File: src/rtl/fadd_sub_sequencer_if.sv
// fadd_sub_sequencer_if: request, datapath-control and response bundle around the FP32 add/sub sequencer.
// Latency: none, wires only.
// Backpressure: req_valid/req_ready per requester, rsp_valid/rsp_ready on the response side.
interface fadd_sub_sequencer_if #(
  parameter int NUM_REQ = 2,
  parameter int TAG_W   = 5
);
  localparam int ID_W = (NUM_REQ > 1) ? $clog2(NUM_REQ) : 1;

  logic [NUM_REQ-1:0]       req_valid;
  logic [NUM_REQ-1:0]       req_ready;
  logic [NUM_REQ*32-1:0]    req_a;
  logic [NUM_REQ*32-1:0]    req_b;
  logic [NUM_REQ-1:0]       req_sub;
  logic [NUM_REQ*3-1:0]     req_rm;
  logic [NUM_REQ*TAG_W-1:0] req_tag;
  logic                     flush;

  logic [31:0]              dp_a;
  logic [31:0]              dp_b;
  logic                     dp_sub;
  logic [2:0]               dp_rm;
  logic                     en_align;
  logic                     en_add;
  logic                     en_norm;
  logic                     en_round;
  logic [31:0]              dp_result;
  logic [4:0]               dp_fflags;

  logic                     rsp_valid;
  logic                     rsp_ready;
  logic [ID_W-1:0]          rsp_id;
  logic [TAG_W-1:0]         rsp_tag;
  logic [31:0]              rsp_result;
  logic [4:0]               rsp_fflags;
  logic                     busy;

  // Environment side: requesters, datapath result, response consumer
  modport master (
    output req_valid, req_a, req_b, req_sub, req_rm, req_tag, flush,
    output dp_result, dp_fflags, rsp_ready,
    input  req_ready, dp_a, dp_b, dp_sub, dp_rm,
    input  en_align, en_add, en_norm, en_round,
    input  rsp_valid, rsp_id, rsp_tag, rsp_result, rsp_fflags, busy
  );

  // Sequencer side
  modport slave (
    input  req_valid, req_a, req_b, req_sub, req_rm, req_tag, flush,
    input  dp_result, dp_fflags, rsp_ready,
    output req_ready, dp_a, dp_b, dp_sub, dp_rm,
    output en_align, en_add, en_norm, en_round,
    output rsp_valid, rsp_id, rsp_tag, rsp_result, rsp_fflags, busy
  );
endinterface

File: src/rtl/fadd_sub_sequencer.sv
// fadd_sub_sequencer: round-robin shares one multicycle FP32 add/sub datapath between NUM_REQ requesters.
// Latency: accept at edge 0, stage enables in cycles 1..4, response valid from edge 5; issue interval >= 6.
// Backpressure: response held in RESP until rsp_ready; req_ready only in IDLE; flush drops the op.
module fadd_sub_sequencer #(
  parameter int NUM_REQ = 2,
  parameter int TAG_W   = 5
) (
  input  logic                clk,
  input  logic                reset,
  fadd_sub_sequencer_if.slave io_bus
);
  localparam int ID_W = (NUM_REQ > 1) ? $clog2(NUM_REQ) : 1;

  typedef enum logic [2:0] {
    S_IDLE,
    S_ALIGN,
    S_ADD,
    S_NORM,
    S_ROUND,
    S_RESP
  } state_t;

  state_t             r_state;
  state_t             w_state_nxt;

  logic [ID_W-1:0]    r_ptr;
  logic [ID_W-1:0]    w_cand;
  logic [ID_W-1:0]    w_grant_idx;
  logic               w_grant_found;
  logic               w_accept;
  logic [NUM_REQ-1:0] w_req_ready;
  logic               w_en_align;
  logic               w_en_add;
  logic               w_en_norm;
  logic               w_en_round;
  logic               w_rsp_valid;

  logic [31:0]        w_sel_a;
  logic [31:0]        w_sel_b;
  logic               w_sel_sub;
  logic [2:0]         w_sel_rm;
  logic [TAG_W-1:0]   w_sel_tag;

  logic [31:0]        r_a;
  logic [31:0]        r_b;
  logic               r_sub;
  logic [2:0]         r_rm;
  logic [TAG_W-1:0]   r_tag;
  logic [ID_W-1:0]    r_id;

  logic [31:0]        r_rsp_result;
  logic [4:0]         r_rsp_fflags;
  logic [TAG_W-1:0]   r_rsp_tag;
  logic [ID_W-1:0]    r_rsp_id;

  function automatic logic [ID_W-1:0] wrap_idx(input int unsigned v);
    return ID_W'(v % NUM_REQ);
  endfunction

  // Round-robin pick: first valid requester at or after the pointer, wrapping
  always_comb begin
    w_grant_found = 1'b0;
    w_grant_idx   = '0;
    w_cand        = '0;
    for (int unsigned k = 0; k < NUM_REQ; k++) begin
      w_cand = wrap_idx(32'(r_ptr) + k);
      if (!w_grant_found && io_bus.req_valid[w_cand]) begin
        w_grant_found = 1'b1;
        w_grant_idx   = w_cand;
      end
    end
  end

  // Select the winning requester's operand fields
  always_comb begin
    w_sel_a   = '0;
    w_sel_b   = '0;
    w_sel_sub = 1'b0;
    w_sel_rm  = '0;
    w_sel_tag = '0;
    for (int i = 0; i < NUM_REQ; i++) begin
      if (w_grant_idx == ID_W'(i)) begin
        w_sel_a   = io_bus.req_a[32*i +: 32];
        w_sel_b   = io_bus.req_b[32*i +: 32];
        w_sel_sub = io_bus.req_sub[i];
        w_sel_rm  = io_bus.req_rm[3*i +: 3];
        w_sel_tag = io_bus.req_tag[TAG_W*i +: TAG_W];
      end
    end
  end

  // Next state and per-state outputs; flush (and reset) silence every grant, enable and response
  always_comb begin
    w_state_nxt = r_state;
    w_req_ready = '0;
    w_accept    = 1'b0;
    w_en_align  = 1'b0;
    w_en_add    = 1'b0;
    w_en_norm   = 1'b0;
    w_en_round  = 1'b0;
    w_rsp_valid = 1'b0;
    if (reset || io_bus.flush) begin
      w_state_nxt = S_IDLE;
    end else begin
      case (r_state)
        S_IDLE: begin
          if (w_grant_found) begin
            w_req_ready[w_grant_idx] = 1'b1;
            w_accept                 = 1'b1;
            w_state_nxt              = S_ALIGN;
          end
        end
        S_ALIGN: begin
          w_en_align  = 1'b1;
          w_state_nxt = S_ADD;
        end
        S_ADD: begin
          w_en_add    = 1'b1;
          w_state_nxt = S_NORM;
        end
        S_NORM: begin
          w_en_norm   = 1'b1;
          w_state_nxt = S_ROUND;
        end
        S_ROUND: begin
          w_en_round  = 1'b1;
          w_state_nxt = S_RESP;
        end
        S_RESP: begin
          // A flushed response is never offered, so a coincident rsp_ready cannot consume it
          w_rsp_valid = 1'b1;
          if (io_bus.rsp_ready) begin
            w_state_nxt = S_IDLE;
          end
        end
        default: w_state_nxt = S_IDLE;
      endcase
    end
  end

  // State register
  always_ff @(posedge clk or posedge reset) begin
    if (reset) begin
      r_state <= S_IDLE;
    end else begin
      r_state <= w_state_nxt;
    end
  end

  // Latch the winner's operands and move the pointer just past it on accept
  always_ff @(posedge clk or posedge reset) begin
    if (reset) begin
      r_ptr <= '0;
      r_a   <= '0;
      r_b   <= '0;
      r_sub <= 1'b0;
      r_rm  <= '0;
      r_tag <= '0;
      r_id  <= '0;
    end else if (w_accept) begin
      r_ptr <= (w_grant_idx == ID_W'(NUM_REQ - 1)) ? '0 : w_grant_idx + 1'b1;
      r_a   <= w_sel_a;
      r_b   <= w_sel_b;
      r_sub <= w_sel_sub;
      r_rm  <= w_sel_rm;
      r_tag <= w_sel_tag;
      r_id  <= w_grant_idx;
    end
  end

  // Capture the datapath result in ROUND; a flush discards whatever is held
  always_ff @(posedge clk or posedge reset) begin
    if (reset) begin
      r_rsp_result <= '0;
      r_rsp_fflags <= '0;
      r_rsp_tag    <= '0;
      r_rsp_id     <= '0;
    end else if (io_bus.flush) begin
      r_rsp_result <= '0;
      r_rsp_fflags <= '0;
      r_rsp_tag    <= '0;
      r_rsp_id     <= '0;
    end else if (r_state == S_ROUND) begin
      r_rsp_result <= io_bus.dp_result;
      r_rsp_fflags <= io_bus.dp_fflags;
      r_rsp_tag    <= r_tag;
      r_rsp_id     <= r_id;
    end
  end

  assign io_bus.req_ready  = w_req_ready;
  assign io_bus.dp_a       = r_a;
  assign io_bus.dp_b       = r_b;
  assign io_bus.dp_sub     = r_sub;
  assign io_bus.dp_rm      = r_rm;
  assign io_bus.en_align   = w_en_align;
  assign io_bus.en_add     = w_en_add;
  assign io_bus.en_norm    = w_en_norm;
  assign io_bus.en_round   = w_en_round;
  assign io_bus.rsp_valid  = w_rsp_valid;
  assign io_bus.rsp_id     = r_rsp_id;
  assign io_bus.rsp_tag    = r_rsp_tag;
  assign io_bus.rsp_result = r_rsp_result;
  assign io_bus.rsp_fflags = r_rsp_fflags;
  assign io_bus.busy       = (r_state != S_IDLE);
endmodule

File: src/flat_wrapper.sv
// flat-port wrapper written by rule: the top's interface ports become plain ports
module fadd_sub_sequencer_flat 
#(
  parameter int NUM_REQ = 2,
  parameter int TAG_W   = 5
)
  (clk, reset, io_bus_req_valid, io_bus_req_a, io_bus_req_b, io_bus_req_sub, io_bus_req_rm, io_bus_req_tag, io_bus_flush, io_bus_dp_result, io_bus_dp_fflags, io_bus_rsp_ready, io_bus_req_ready, io_bus_dp_a, io_bus_dp_b, io_bus_dp_sub, io_bus_dp_rm, io_bus_en_align, io_bus_en_add, io_bus_en_norm, io_bus_en_round, io_bus_rsp_valid, io_bus_rsp_id, io_bus_rsp_tag, io_bus_rsp_result, io_bus_rsp_fflags, io_bus_busy);
  fadd_sub_sequencer_if #(.NUM_REQ(NUM_REQ), .TAG_W(TAG_W)) io_bus_i ();
  input  logic clk;
  input  logic reset;
  input wire logic [$bits(io_bus_i.req_valid)-1:0] io_bus_req_valid;
  input wire logic [$bits(io_bus_i.req_a)-1:0] io_bus_req_a;
  input wire logic [$bits(io_bus_i.req_b)-1:0] io_bus_req_b;
  input wire logic [$bits(io_bus_i.req_sub)-1:0] io_bus_req_sub;
  input wire logic [$bits(io_bus_i.req_rm)-1:0] io_bus_req_rm;
  input wire logic [$bits(io_bus_i.req_tag)-1:0] io_bus_req_tag;
  input wire logic [$bits(io_bus_i.flush)-1:0] io_bus_flush;
  input wire logic [$bits(io_bus_i.dp_result)-1:0] io_bus_dp_result;
  input wire logic [$bits(io_bus_i.dp_fflags)-1:0] io_bus_dp_fflags;
  input wire logic [$bits(io_bus_i.rsp_ready)-1:0] io_bus_rsp_ready;
  output wire logic [$bits(io_bus_i.req_ready)-1:0] io_bus_req_ready;
  output wire logic [$bits(io_bus_i.dp_a)-1:0] io_bus_dp_a;
  output wire logic [$bits(io_bus_i.dp_b)-1:0] io_bus_dp_b;
  output wire logic [$bits(io_bus_i.dp_sub)-1:0] io_bus_dp_sub;
  output wire logic [$bits(io_bus_i.dp_rm)-1:0] io_bus_dp_rm;
  output wire logic [$bits(io_bus_i.en_align)-1:0] io_bus_en_align;
  output wire logic [$bits(io_bus_i.en_add)-1:0] io_bus_en_add;
  output wire logic [$bits(io_bus_i.en_norm)-1:0] io_bus_en_norm;
  output wire logic [$bits(io_bus_i.en_round)-1:0] io_bus_en_round;
  output wire logic [$bits(io_bus_i.rsp_valid)-1:0] io_bus_rsp_valid;
  output wire logic [$bits(io_bus_i.rsp_id)-1:0] io_bus_rsp_id;
  output wire logic [$bits(io_bus_i.rsp_tag)-1:0] io_bus_rsp_tag;
  output wire logic [$bits(io_bus_i.rsp_result)-1:0] io_bus_rsp_result;
  output wire logic [$bits(io_bus_i.rsp_fflags)-1:0] io_bus_rsp_fflags;
  output wire logic [$bits(io_bus_i.busy)-1:0] io_bus_busy;
  assign io_bus_i.req_valid = io_bus_req_valid;
  assign io_bus_i.req_a = io_bus_req_a;
  assign io_bus_i.req_b = io_bus_req_b;
  assign io_bus_i.req_sub = io_bus_req_sub;
  assign io_bus_i.req_rm = io_bus_req_rm;
  assign io_bus_i.req_tag = io_bus_req_tag;
  assign io_bus_i.flush = io_bus_flush;
  assign io_bus_i.dp_result = io_bus_dp_result;
  assign io_bus_i.dp_fflags = io_bus_dp_fflags;
  assign io_bus_i.rsp_ready = io_bus_rsp_ready;
  assign io_bus_req_ready = io_bus_i.req_ready;
  assign io_bus_dp_a = io_bus_i.dp_a;
  assign io_bus_dp_b = io_bus_i.dp_b;
  assign io_bus_dp_sub = io_bus_i.dp_sub;
  assign io_bus_dp_rm = io_bus_i.dp_rm;
  assign io_bus_en_align = io_bus_i.en_align;
  assign io_bus_en_add = io_bus_i.en_add;
  assign io_bus_en_norm = io_bus_i.en_norm;
  assign io_bus_en_round = io_bus_i.en_round;
  assign io_bus_rsp_valid = io_bus_i.rsp_valid;
  assign io_bus_rsp_id = io_bus_i.rsp_id;
  assign io_bus_rsp_tag = io_bus_i.rsp_tag;
  assign io_bus_rsp_result = io_bus_i.rsp_result;
  assign io_bus_rsp_fflags = io_bus_i.rsp_fflags;
  assign io_bus_busy = io_bus_i.busy;
  fadd_sub_sequencer #(.NUM_REQ(NUM_REQ), .TAG_W(TAG_W)) u_core (.clk(clk), .reset(reset), .io_bus(io_bus_i));
endmodule
File: config.mk
export PLATFORM = ihp-sg13g2
export DESIGN_NAME = fadd_sub_sequencer_flat
export DESIGN_NICKNAME = d
export VERILOG_FILES = /design/src/rtl/fadd_sub_sequencer_if.sv /design/src/rtl/fadd_sub_sequencer.sv /design/src/flat_wrapper.sv
export SDC_FILE = /design/constraint.sdc
export NUM_CORES = 1
export LEC_CHECK = 0
export BUFFER_PORTS_ARGS = -buffer_cell sg13g2_buf_2
export CAP_MARGIN = 10
export CORE_MARGIN = 22
export CORE_UTILIZATION = 48
export CTS_CLUSTER_DIAMETER = 60
export DETAILED_ROUTE_END_ITERATION = 7
export GPL_TIMING_DRIVEN = 0
export PLACE_DENSITY = 0.83
export SLEW_MARGIN = 5
export SYNTH_ARGS = -nofsm -noshare
export SYNTH_HDL_FRONTEND = slang
export SYNTH_SLANG_ARGS = --single-unit
File: constraint.sdc
create_clock -name clk -period 3.8 [get_ports clk]
set_clock_uncertainty 0.15 [all_clocks]
set_input_delay 0.38 -clock clk [delete_from_list [all_inputs] [get_ports clk]]
set_output_delay 0.38 -clock clk [all_outputs]
set_load 0.05 [all_outputs]
==> summary.txt, run 1 <==
Synthesis
  • Synth Register Bits: 121
  • Post-synthesis area per instance: 22.2 sq um
  • Number of distinct library cells after synthesis: 23
  • Most common cell in the netlist: mux2_1
  • Cell taking the most area after synthesis: dfrbpq_1
  • Commonest cells post-synth: mux2_1, dfrbpq_1, inv_1, nand2_1, o21ai_1
  • Synthesized net count: 654
  • Synthesized cell area: 0.0103 sq mm
  • Top-area cell type share of the netlist area: 0.573
  • Syn Inst Count: 465
  • Synth Flop Type: dfrbpq_1
  • Seq/Total Area, Yosys: 0.573
  • Synth area leaders: dfrbpq_1, mux2_1, o21ai_1
  • Syn. warnings: 1

Drt
  • TritonRoute pass-1 iters: 4
  • Vias after detailed routing: 4766
  • Routed wire per std cell: 32.5 microns
  • Routed Antenna Nets: 0
  • DRT Wirelength: 28400 microns
  • Metal3 wire len: 12900 microns
  • Metal2 wire length: 15200 microns
  • Via/cell ratio: 5.45
  • Drc violations: 0
  • Routed wl Metal4: 362 microns
  • Starting DRT DRC Count: 185

Critical path
  • Crit-path slowest cell: buf_1
  • Worst endpoint required time: 3.27 ns
  • R2R cell count: 10
  • Crit path cell chain: buf_4 > or3_1 > buf_4 > nor3_2 > nand2_2 > buf_8 > buf_1 > buf_16 > buf_1 > nor2b_1 > buf_2
  • Critical-path maximum fanout: 8
  • Family with the most delay on the worst path: buffers and inverters
  • Element type at the critical path end: output port
  • Worst path max stage delay: 0.26 ns
  • Worst reg2reg setup slack: 1.89 ns
  • Startpoint types: flip-flop
  • Worst flop-to-flop path startpoint: u_core.r_state[2]$_DFFE_PP0P_
  • Buffers plus inverters on the worst setup path: 7
  • WP data arrival: 2.06 ns
  • Worst Setup Path Type: reg2out
  • Reg2reg end: u_core.io_bus.dp_a[0]$_DFFE_PP0P_

Worst hold path
  • Hold Path Sink: u_core.r_state[2]$_DFFE_PP0P_
  • Worst hold stages: 2
  • Hold crit path type: in2reg
  • Hold Crit Start: io_bus_flush

STA
  • Final setup vio count: 0
  • Tmin final: 2.59 ns
  • Worst Tran Pin Value: 0.377 ns
  • RSZ-0062 raised after global routing: false
  • Final Hold Vio Count: 0
  • Total Negative Setup Slacks: 0 ns
  • Tcrit/Tclk final: 0.682
  • Max-fanout violation count: 1
  • Fmax: 386 MHz
  • Max-slew headroom: 0.850
  • Final Max Slew Viols: 0

Flow run
  • Max Cap Viol: 0

Floorplanning
  • Tap cells: 0
  • Initial Utilization: 0.492
  • I/O pin cnt: 308
  • Placeable core region: 0.0210 sq mm
  • Chip height: 191 microns
  • Die X: 191 microns
  • DIE AREA: 0.0364 sq mm
  • FP Rows: 38

Cells and area
  • Fillers: 908
  • Area of the multi-input gates: 0.00367 sq mm
  • Final Instance Count excl. Fillers: 874
  • Synth-to-layout area growth: 45.1%
  • Register area: 0.00593 sq mm
  • # diodes: 0
  • Layout Nets: 1058
  • Share of cells above drive strength 1: 0.435
  • Util after Layout: 0.713

Clock network
  • CTS Root Cell: buf_8
  • Longest Clk Path Bufs: 3
  • CTS resizes: 0
  • H-tree depth: 5
  • CTS sink cnt: 121
  • CTS Hold Buffers Added: 0
  • Register clock-pin slew on the reported worst setup and hold paths: 0.02 ns
  • Skew-Pair Late Insertion Delay: 0.36 ns
  • Inserted Clock Buffers: 49
  • CTS tree: done
  • Post-CTS Setup Bufs: 0

Placement
  • Placed cell count: 817
  • Port bufs: 306
  • Final HPWL DP: 23400 microns
  • Gpl congestion: 0.640

GRT
  • Largest net degree at the start of global routing: 17
  • Initial antenna violation count: 0
  • First-pass GRT wire length: 41000 microns
  • Overflow after GRT: 0
  • Vias in the first global route: 5291
  • Global-route usage over all layers: 0.102

Pwr
  • P_leak: 0.522 uW
  • Pwr Density: 314 mW/mm^2
  • Maximum vdd drop: 0.00275 V

Run status
  • Outcome: finished with violations
  • Failing checks: fanout limit
-- kinds of logic after synthesis --
family	synth area share
buffers and inverters	0.0723
AOI/OAI and AO/OA	0.0460
muxes	0.256
DFF	0.573
and+or+nand+nor	0.0525
-- worst max path at each step --
stage	slack [ns]	endpoint	cells past startpoint	startpoint
after floorplan	0.99	u_core.io_bus.dp_a[0]$_DFFE_PP0P_	1	reset
after global placement	0.24	u_core.io_bus.dp_a[23]$_DFFE_PP0P_	2	reset
after detailed placement	1.35	io_bus_req_ready[0]	11	io_bus_flush
after CTS	1.16	io_bus_req_ready[0]	11	u_core.r_state[2]$_DFFE_PP0P_
after global routing	1.05	io_bus_req_ready[0]	11	u_core.r_state[2]$_DFFE_PP0P_
final	1.21	io_bus_req_ready[0]	11	u_core.r_state[2]$_DFFE_PP0P_
-- registers in the layout (all words and copies together) (netlist names) --
name,cells
u_core.io_bus.dp_a,32
u_core.io_bus.rsp_fflags,5
u_core.io_bus.rsp_result,32
u_core.io_bus.dp_rm,3
u_core.io_bus.dp_b,32
u_core.io_bus.dp_sub,1
u_core.io_bus.rsp_tag,5
u_core.r_state,3
u_core.r_ptr,1
u_core.r_tag,5
u_core.io_bus.rsp_id,1
u_core.r_id,1
-- report_power, final --
part	total (uW)	switching [uW]	internal [uW]
logic	899	538	361
registers	2070	73.0	2000
clock network	1730	484	1250
-- cell type report --
| type | count | share of cell area |
|---|---|---|
| clock inverter | 7 | 0.00254 |
| sequential | 121 | 0.395 |
| buffer | 32 | 0.0331 |
| inverter | 46 | 0.0167 |
| clock buffer | 49 | 0.100 |
| timing repair buffer | 353 | 0.208 |
| multi-input combinational | 266 | 0.244 |
-- layout by cell type, fill, tap and decap left out, types with 2 or more instances in the layout --
master	n
buf_16	21
nand2_1	46
o21ai_1	45
buf_2	318
or2_1	2
buf_8	34
nor3_1	3
nor2_1	6
mux2_1	146
buf_1	56
nor4_1	2
dfrbpq_1	121
buf_4	5
nor2b_1	2
inv_1	53
a21oi_1	6
nand2b_1	2
-- per-layer routing --
layer   up-vias  share of wire  track usage
Metal3       50           0.45        0.166
Metal2     2230           0.53        0.252
Metal1     2486              -            -
Metal5        -              0            0
Metal4        0          0.013      0.00160
-- per-stage QoR --
| stage | cell area [sq um] | hold WS [ns] | total power (uW) | setup slack [ns] |
|---|---|---|---|---|
| 6_report | 15000 | 0.0293 | 4710 | 1.21 |
| 5_1_grt | 15000 | 0.00667 | 4860 | 1.05 |
| 4_1_cts | 15000 | 0.0134 | 4740 | 1.16 |
| 3_5_place_dp | 13500 | 0.125 | 2990 | 1.35 |
| 3_3_place_gp | 13100 | 0.122 | 2970 | 0.236 |
| 2_1_floorplan | 10300 | 0.123 | 2680 | 0.990 |
Note: power is estimated with default switching activity, not from simulation.
==> inputs of run 2 (changes only) <==
clock period = 2.65 ns   (was 3.8 ns; I/O delays follow)
==> summary.txt, run 2 (same netlist as run 1, synthesis figures left out) <==
Drt
  • Vias after detailed routing: 5165
  • TritonRoute pass-1 iters: 4
  • Via/cell ratio: 5.64
  • Routed wire per std cell: 34.3 microns
  • Routed Antenna Nets: 0
  • Starting DRT DRC Count: 317
  • Metal3 wire len: 14100 microns
  • Metal2 wire length: 16300 microns
  • DRT Wirelength: 31300 microns
  • Routed wl Metal4: 964 microns
  • Drc violations: 0

Cells and area
  • Layout Nets: 1099
  • Util after Layout: 0.746
  • Area of the multi-input gates: 0.00367 sq mm
  • Fillers: 798
  • Synth-to-layout area growth: 51.7%
  • Most frequent cells in the layout: buf_2, mux2_1, dfrbpq_1
  • Share of cells above drive strength 1: 0.417
  • # diodes: 0
  • Register area: 0.00593 sq mm
  • Commonest non-fill, non-tap cell in the layout: buf_2

Placement
  • Final HPWL DP: 23100 microns
  • Gpl congestion: 0.631
  • Port bufs: 306
  • Post-Place Setup Slack: 0.350 ns

Critical path
  • Startpoint types: input port
  • Element type at the critical path end: output port
  • Worst endpoint required time: 2.24 ns
  • WP data arrival: 2.00 ns
  • Worst Setup Path Type: in2out
  • R2R cell count: 10
  • Critical-path maximum fanout: 8

STA
  • Final Hold Vio Count: 0
  • Final Max Slew Viols: 0
  • Worst Tran Pin Value: 0.247 ns
  • Final worst setup slack: 0.232 ns
  • Max-fanout violation count: 1
  • RSZ-0062 raised after global routing: false
  • Fmax: 414 MHz
  • Tmin final: 2.42 ns
  • Total Negative Setup Slacks: 0 ns
  • Tcrit/Tclk final: 0.912
  • Final setup vio count: 0
  • Hold_ws: 0.0350 ns
  • Max-slew headroom: 0.902

Floorplanning
  • DIE AREA: 0.0364 sq mm
  • Chip height: 191 microns
  • Die X: 191 microns
  • I/O pin cnt: 308
  • FP Rows: 38
  • Placeable core region: 0.0210 sq mm
  • Tap cells: 0
  • Initial Utilization: 0.492

Worst hold path
  • Hold crit path type: in2reg
  • Worst hold stages: 3

Clock network
  • Inserted Clock Buffers: 49
  • CTS sink cnt: 121
  • Post-CTS Setup Bufs: 0
  • Skew-Pair Late Insertion Delay: 0.36 ns
  • Register clock-pin slew on the reported worst setup and hold paths: 0.02 ns
  • Longest Clk Path Bufs: 3
  • CTS tree: done
  • H-tree depth: 5
  • CTS Root Cell: buf_8

Flow run
  • Max Cap Viol: 0

Run status
  • Outcome: finished with violations
  • Failing checks: fanout limit

Pwr
  • Maximum vdd drop: 0.0105 V
  • Pwr Density: 435 mW/mm^2
  • Tot Pwr: 6820 uW
  • P_leak: 0.506 uW

GRT
  • Overflow after GRT: 0
  • Global-route usage over all layers: 0.112
  • Largest net degree at the start of global routing: 17
  • First-pass GRT wire length: 44900 microns
  • Initial antenna violation count: 0
  • Vias in the first global route: 5512
run 2: changes by cell type in the layout (fill, tap and decap cells not counted):
cell           previous run  this run
inv_1                    53        52
inv_2                     0         1
buf_1                    56        53
buf_2                   318       319
dlygate4sd3_1             0        43
run 2: where the power goes:
group	switching (uW)	internal (uW)	total [uW]
Clock	713	1790	2510
Combinational	784	553	1340
Sequential	108	2870	2980
Total	1600	5220	6820
run 2: timing repair:
item / in CTS / in global routing
endpoints found under the hold margin: 40 / 0
resized for setup: 0 / 1
hold buffers: 43 / 0
setup endpoints to repair: 0 / 1
run 2: layer usage:
metal | part of all wire | up-vias | track usage
Metal1 | - | 2568 | -
Metal2 | 0.52 | 2441 | 0.277
Metal3 | 0.45 | 152 | 0.178
Metal4 | 0.031 | 4 | 0.00370
Metal5 | 0.00038 | - | 0
run 2: area by class of cell:
cell class | count | area share
Clock inverter | 7 | 0.00243
Inverter | 46 | 0.0161
Buffer | 32 | 0.0317
Multi-Input combinational cell | 266 | 0.234
Timing Repair Buffer | 394 | 0.243
Clock buffer | 49 | 0.0958
Sequential cell | 121 | 0.378
run 2: worst paths after layout:
kind / startpoint / to / slack (ns)
setup / recovery: io_bus_req_valid[0] / io_bus_req_ready[0] / 0.23
hold / removal: io_bus_req_b[10] / u_core.io_bus.dp_b[10]$_DFFE_PP0P_ / 0.04
setup reg to reg: u_core.r_state[2]$_DFFE_PP0P_ / u_core.io_bus.dp_b[28]$_DFFE_PP0P_ / 0.80
hold reg to reg: u_core.io_bus.rsp_id$_DFFE_PP0P_ / u_core.io_bus.rsp_id$_DFFE_PP0P_ / 0.13
max in group asynchronous: reset / u_core.io_bus.dp_a[21]$_DFFE_PP0P_ / 1.47
min in group asynchronous: reset / u_core.io_bus.dp_b[24]$_DFFE_PP0P_ / 0.27
run 2: stage by stage:
stage	cells	cell area [sq um]
2_1_floorplan	465	10300
6_report	915	15700
3_5_place_dp	815	13400
4_1_cts	914	15700
3_3_place_gp	771	13100
5_1_grt	915	15700
run 2: worst max-delay path, cell delays in order:
cell	delay, ns
dlygate4sd3_1	0.36
buf_2	0.09
inv_1	0.03
o21ai_1	0.08
buf_1	0.12
buf_2	0.13
buf_1	0.23
buf_2	0.16
buf_1	0.20
nor2b_1	0.15
buf_2	0.16
==> inputs of run 3 (changes only) <==
ABC_AREA = 1   (was not set)
CORE_UTILIZATION = 49   (was 48)
PLACE_DENSITY = 0.86   (was 0.83)
==> summary.txt, run 3 <==
Floorplanning
  • Tap cells: 0
  • Placeable core region: 0.0223 sq mm
  • Initial Utilization: 0.505
  • DIE AREA: 0.0382 sq mm
  • FP Rows: 39
  • I/O pin cnt: 308
  • Die X: 196 microns
  • Chip height: 196 microns

Synthesis
  • Most common cell in the netlist: nand2_1
  • Synthesized cell area: 0.0113 sq mm
  • Post-synthesis area per instance: 16.1 sq um
  • Number of distinct library cells after synthesis: 18
  • Cell taking the most area after synthesis: dfrbpq_1
  • Syn Inst Count: 701
  • Synth area leaders: dfrbpq_1, nand2_1, nand3b_1
  • Syn. warnings: 1
  • Synth Register Bits: 121
  • Synthesized net count: 890
  • Seq/Total Area, Yosys: 0.527
  • Synth Flop Type: dfrbpq_1
  • Commonest cells post-synth: nand2_1, dfrbpq_1, nor2_1
  • Top-area cell type share of the netlist area: 0.527

Drt
  • Drc violations: 0
  • Via/cell ratio: 5.70
  • Routed wl Metal4: 2440 microns
  • DRT Wirelength: 38700 microns
  • Routed wire per std cell: 31.9 microns
  • Metal3 wire len: 16500 microns
  • Starting DRT DRC Count: 505
  • TritonRoute pass-1 iters: 4
  • Routed Antenna Nets: 0
  • Vias after detailed routing: 6906
  • Metal2 wire length: 19500 microns

Cells and area
  • Share of cells above drive strength 1: 0.333
  • Synth-to-layout area growth: 55.1%
  • # diodes: 0
  • Fillers: 844
  • Most frequent cells in the layout: buf_2, nand2_1, dfrbpq_1
  • Layout Nets: 1396
  • Util after Layout: 0.783
  • Commonest non-fill, non-tap cell in the layout: buf_2
  • Final Instance Count excl. Fillers: 1212

Placement
  • Post-Place Setup Slack: 0.535 ns
  • Port bufs: 307
  • Placed cell count: 1068
  • Final HPWL DP: 25900 microns
  • Gpl congestion: 0.623

STA
  • Tcrit/Tclk final: 0.877
  • Tmin final: 2.32 ns
  • RSZ-0062 raised after global routing: false
  • Final Hold Vio Count: 0
  • Final setup vio count: 0
  • Fmax: 430 MHz
  • Final Max Slew Viols: 0
  • Final worst setup slack: 0.326 ns
  • Max-slew headroom: 0.825
  • Worst Tran Pin Value: 0.438 ns
  • Max-fanout violation count: 1
  • Total Negative Setup Slacks: 0 ns

GRT
  • Vias in the first global route: 6930
  • Largest net degree at the start of global routing: 17
  • Overflow after GRT: 0
  • First-pass GRT wire length: 56100 microns
  • Initial antenna violation count: 0
  • Global-route usage over all layers: 0.133

Pwr
  • Switching Share: 0.241
  • Maximum vdd drop: 0.00659 V
  • Pwr Density: 386 mW/mm^2
  • Clock share of power: 0.376
  • P_leak: 0.491 uW
  • NetSw: 1620 uW
  • Tot Pwr: 6740 uW
  • Reg power frac: 0.433
  • Internal power: 5110 uW
  • Gate power share: 0.191

Clock network
  • Register clock-pin slew on the reported worst setup and hold paths: 0.02 ns
  • CTS tree: done
  • Inserted Clock Buffers: 49
  • H-tree depth: 5
  • CTS Root Cell: buf_8
  • CTS sink cnt: 121
  • Skew-Pair Late Insertion Delay: 0.36 ns
  • Longest Clk Path Bufs: 3

Critical path
  • Worst endpoint required time: 2.24 ns
  • Critical-path maximum fanout: 8
  • WP data arrival: 1.91 ns
  • Startpoint types: flip-flop
  • Element type at the critical path end: output port
  • Worst Setup Path Type: reg2out

Run status
  • Outcome: finished with violations
  • Failing checks: fanout limit

Flow run
  • Max Cap Viol: 0

Worst hold path
  • Hold crit path type: in2reg
run 3: layout make-up:
cell class,instances,area [sq um],area share
buffer,43,876,0.0502
clock inverter,7,38.1,0.00218
sequential,121,5930,0.340
timing repair buffer,455,4660,0.267
clock buffer,49,1500,0.0862
multi-input combinational,483,4150,0.238
inverter,54,301,0.0173
run 3: power by group through the flow:
stage | clock network [uW] | registers, uW | logic [uW]
6_report | 2540 | 2910 | 1290
5_1_grt | 2640 | 2930 | 1370
3_3_place_gp | 0 | 2930 | 1150
3_5_place_dp | 0 | 2920 | 1190
4_1_cts | 2520 | 2910 | 1280
2_1_floorplan | 0 | 3310 | 365
run 3: worst paths after layout:
path	startpoint	end	slack, ns	depth (start not counted)
max	u_core.r_state[1]$_DFFE_PP0P_	io_bus_req_ready[0]	0.33	9
max reg2reg	u_core.r_state[1]$_DFFE_PP0P_	u_core.io_bus.dp_b[28]$_DFFE_PP0P_	0.41	11
min in group asynchronous	reset	u_core.r_state[1]$_DFFE_PP0P_	0.12	3
min	io_bus_req_a[4]	u_core.io_bus.dp_a[4]$_DFFE_PP0P_	0.01	4
min reg2reg	u_core.io_bus.dp_a[14]$_DFFE_PP0P_	u_core.io_bus.dp_a[14]$_DFFE_PP0P_	0.14	2
max in group asynchronous	reset	u_core.io_bus.dp_a[20]$_DFFE_PP0P_	1.50	6
run 3: cell families after synthesis:
kind of cell | count (synthesis) | synth area share
buf+inv | 97 | 0.104
flops | 121 | 0.527
simple gates | 438 | 0.332
compound gates | 45 | 0.0363
run 3: timing repair:
item / CTS / global route
hold buffers: 88 / 0
endpoints found under the hold margin: 74 / 0
resized for setup: 0 / 0
setup buffers: 0 / 0
run 3: layer usage:
layer / share of wire / vias to the layer above / global-route usage
Metal5: 0.0047 / - / 0.00199
Metal4: 0.063 / 14 / 0.0122
Metal3: 0.43 / 328 / 0.198
Metal2: 0.50 / 3266 / 0.338
Metal1: - / 3298 / -
run 3: worst max-delay path, stage by stage, from the launching register on:
cell and delay, ns:
dfrbpq_1 0.20, nor2_2 0.10, nand3_1 0.15, nor2b_2 0.10, buf_8 0.11, buf_16 0.07
buf_1 0.35, nand2_1 0.20, inv_1 0.09, buf_2 0.17
run 3: metrics by stage:
stage	hold slack [ns]	area (sq um)
after detailed placement	0.132	14500
after CTS	0.000462	17500
after global routing	0.00182	17500
final	0.0116	17500
after floorplan	0.118	11300
after global placement	0.127	14000
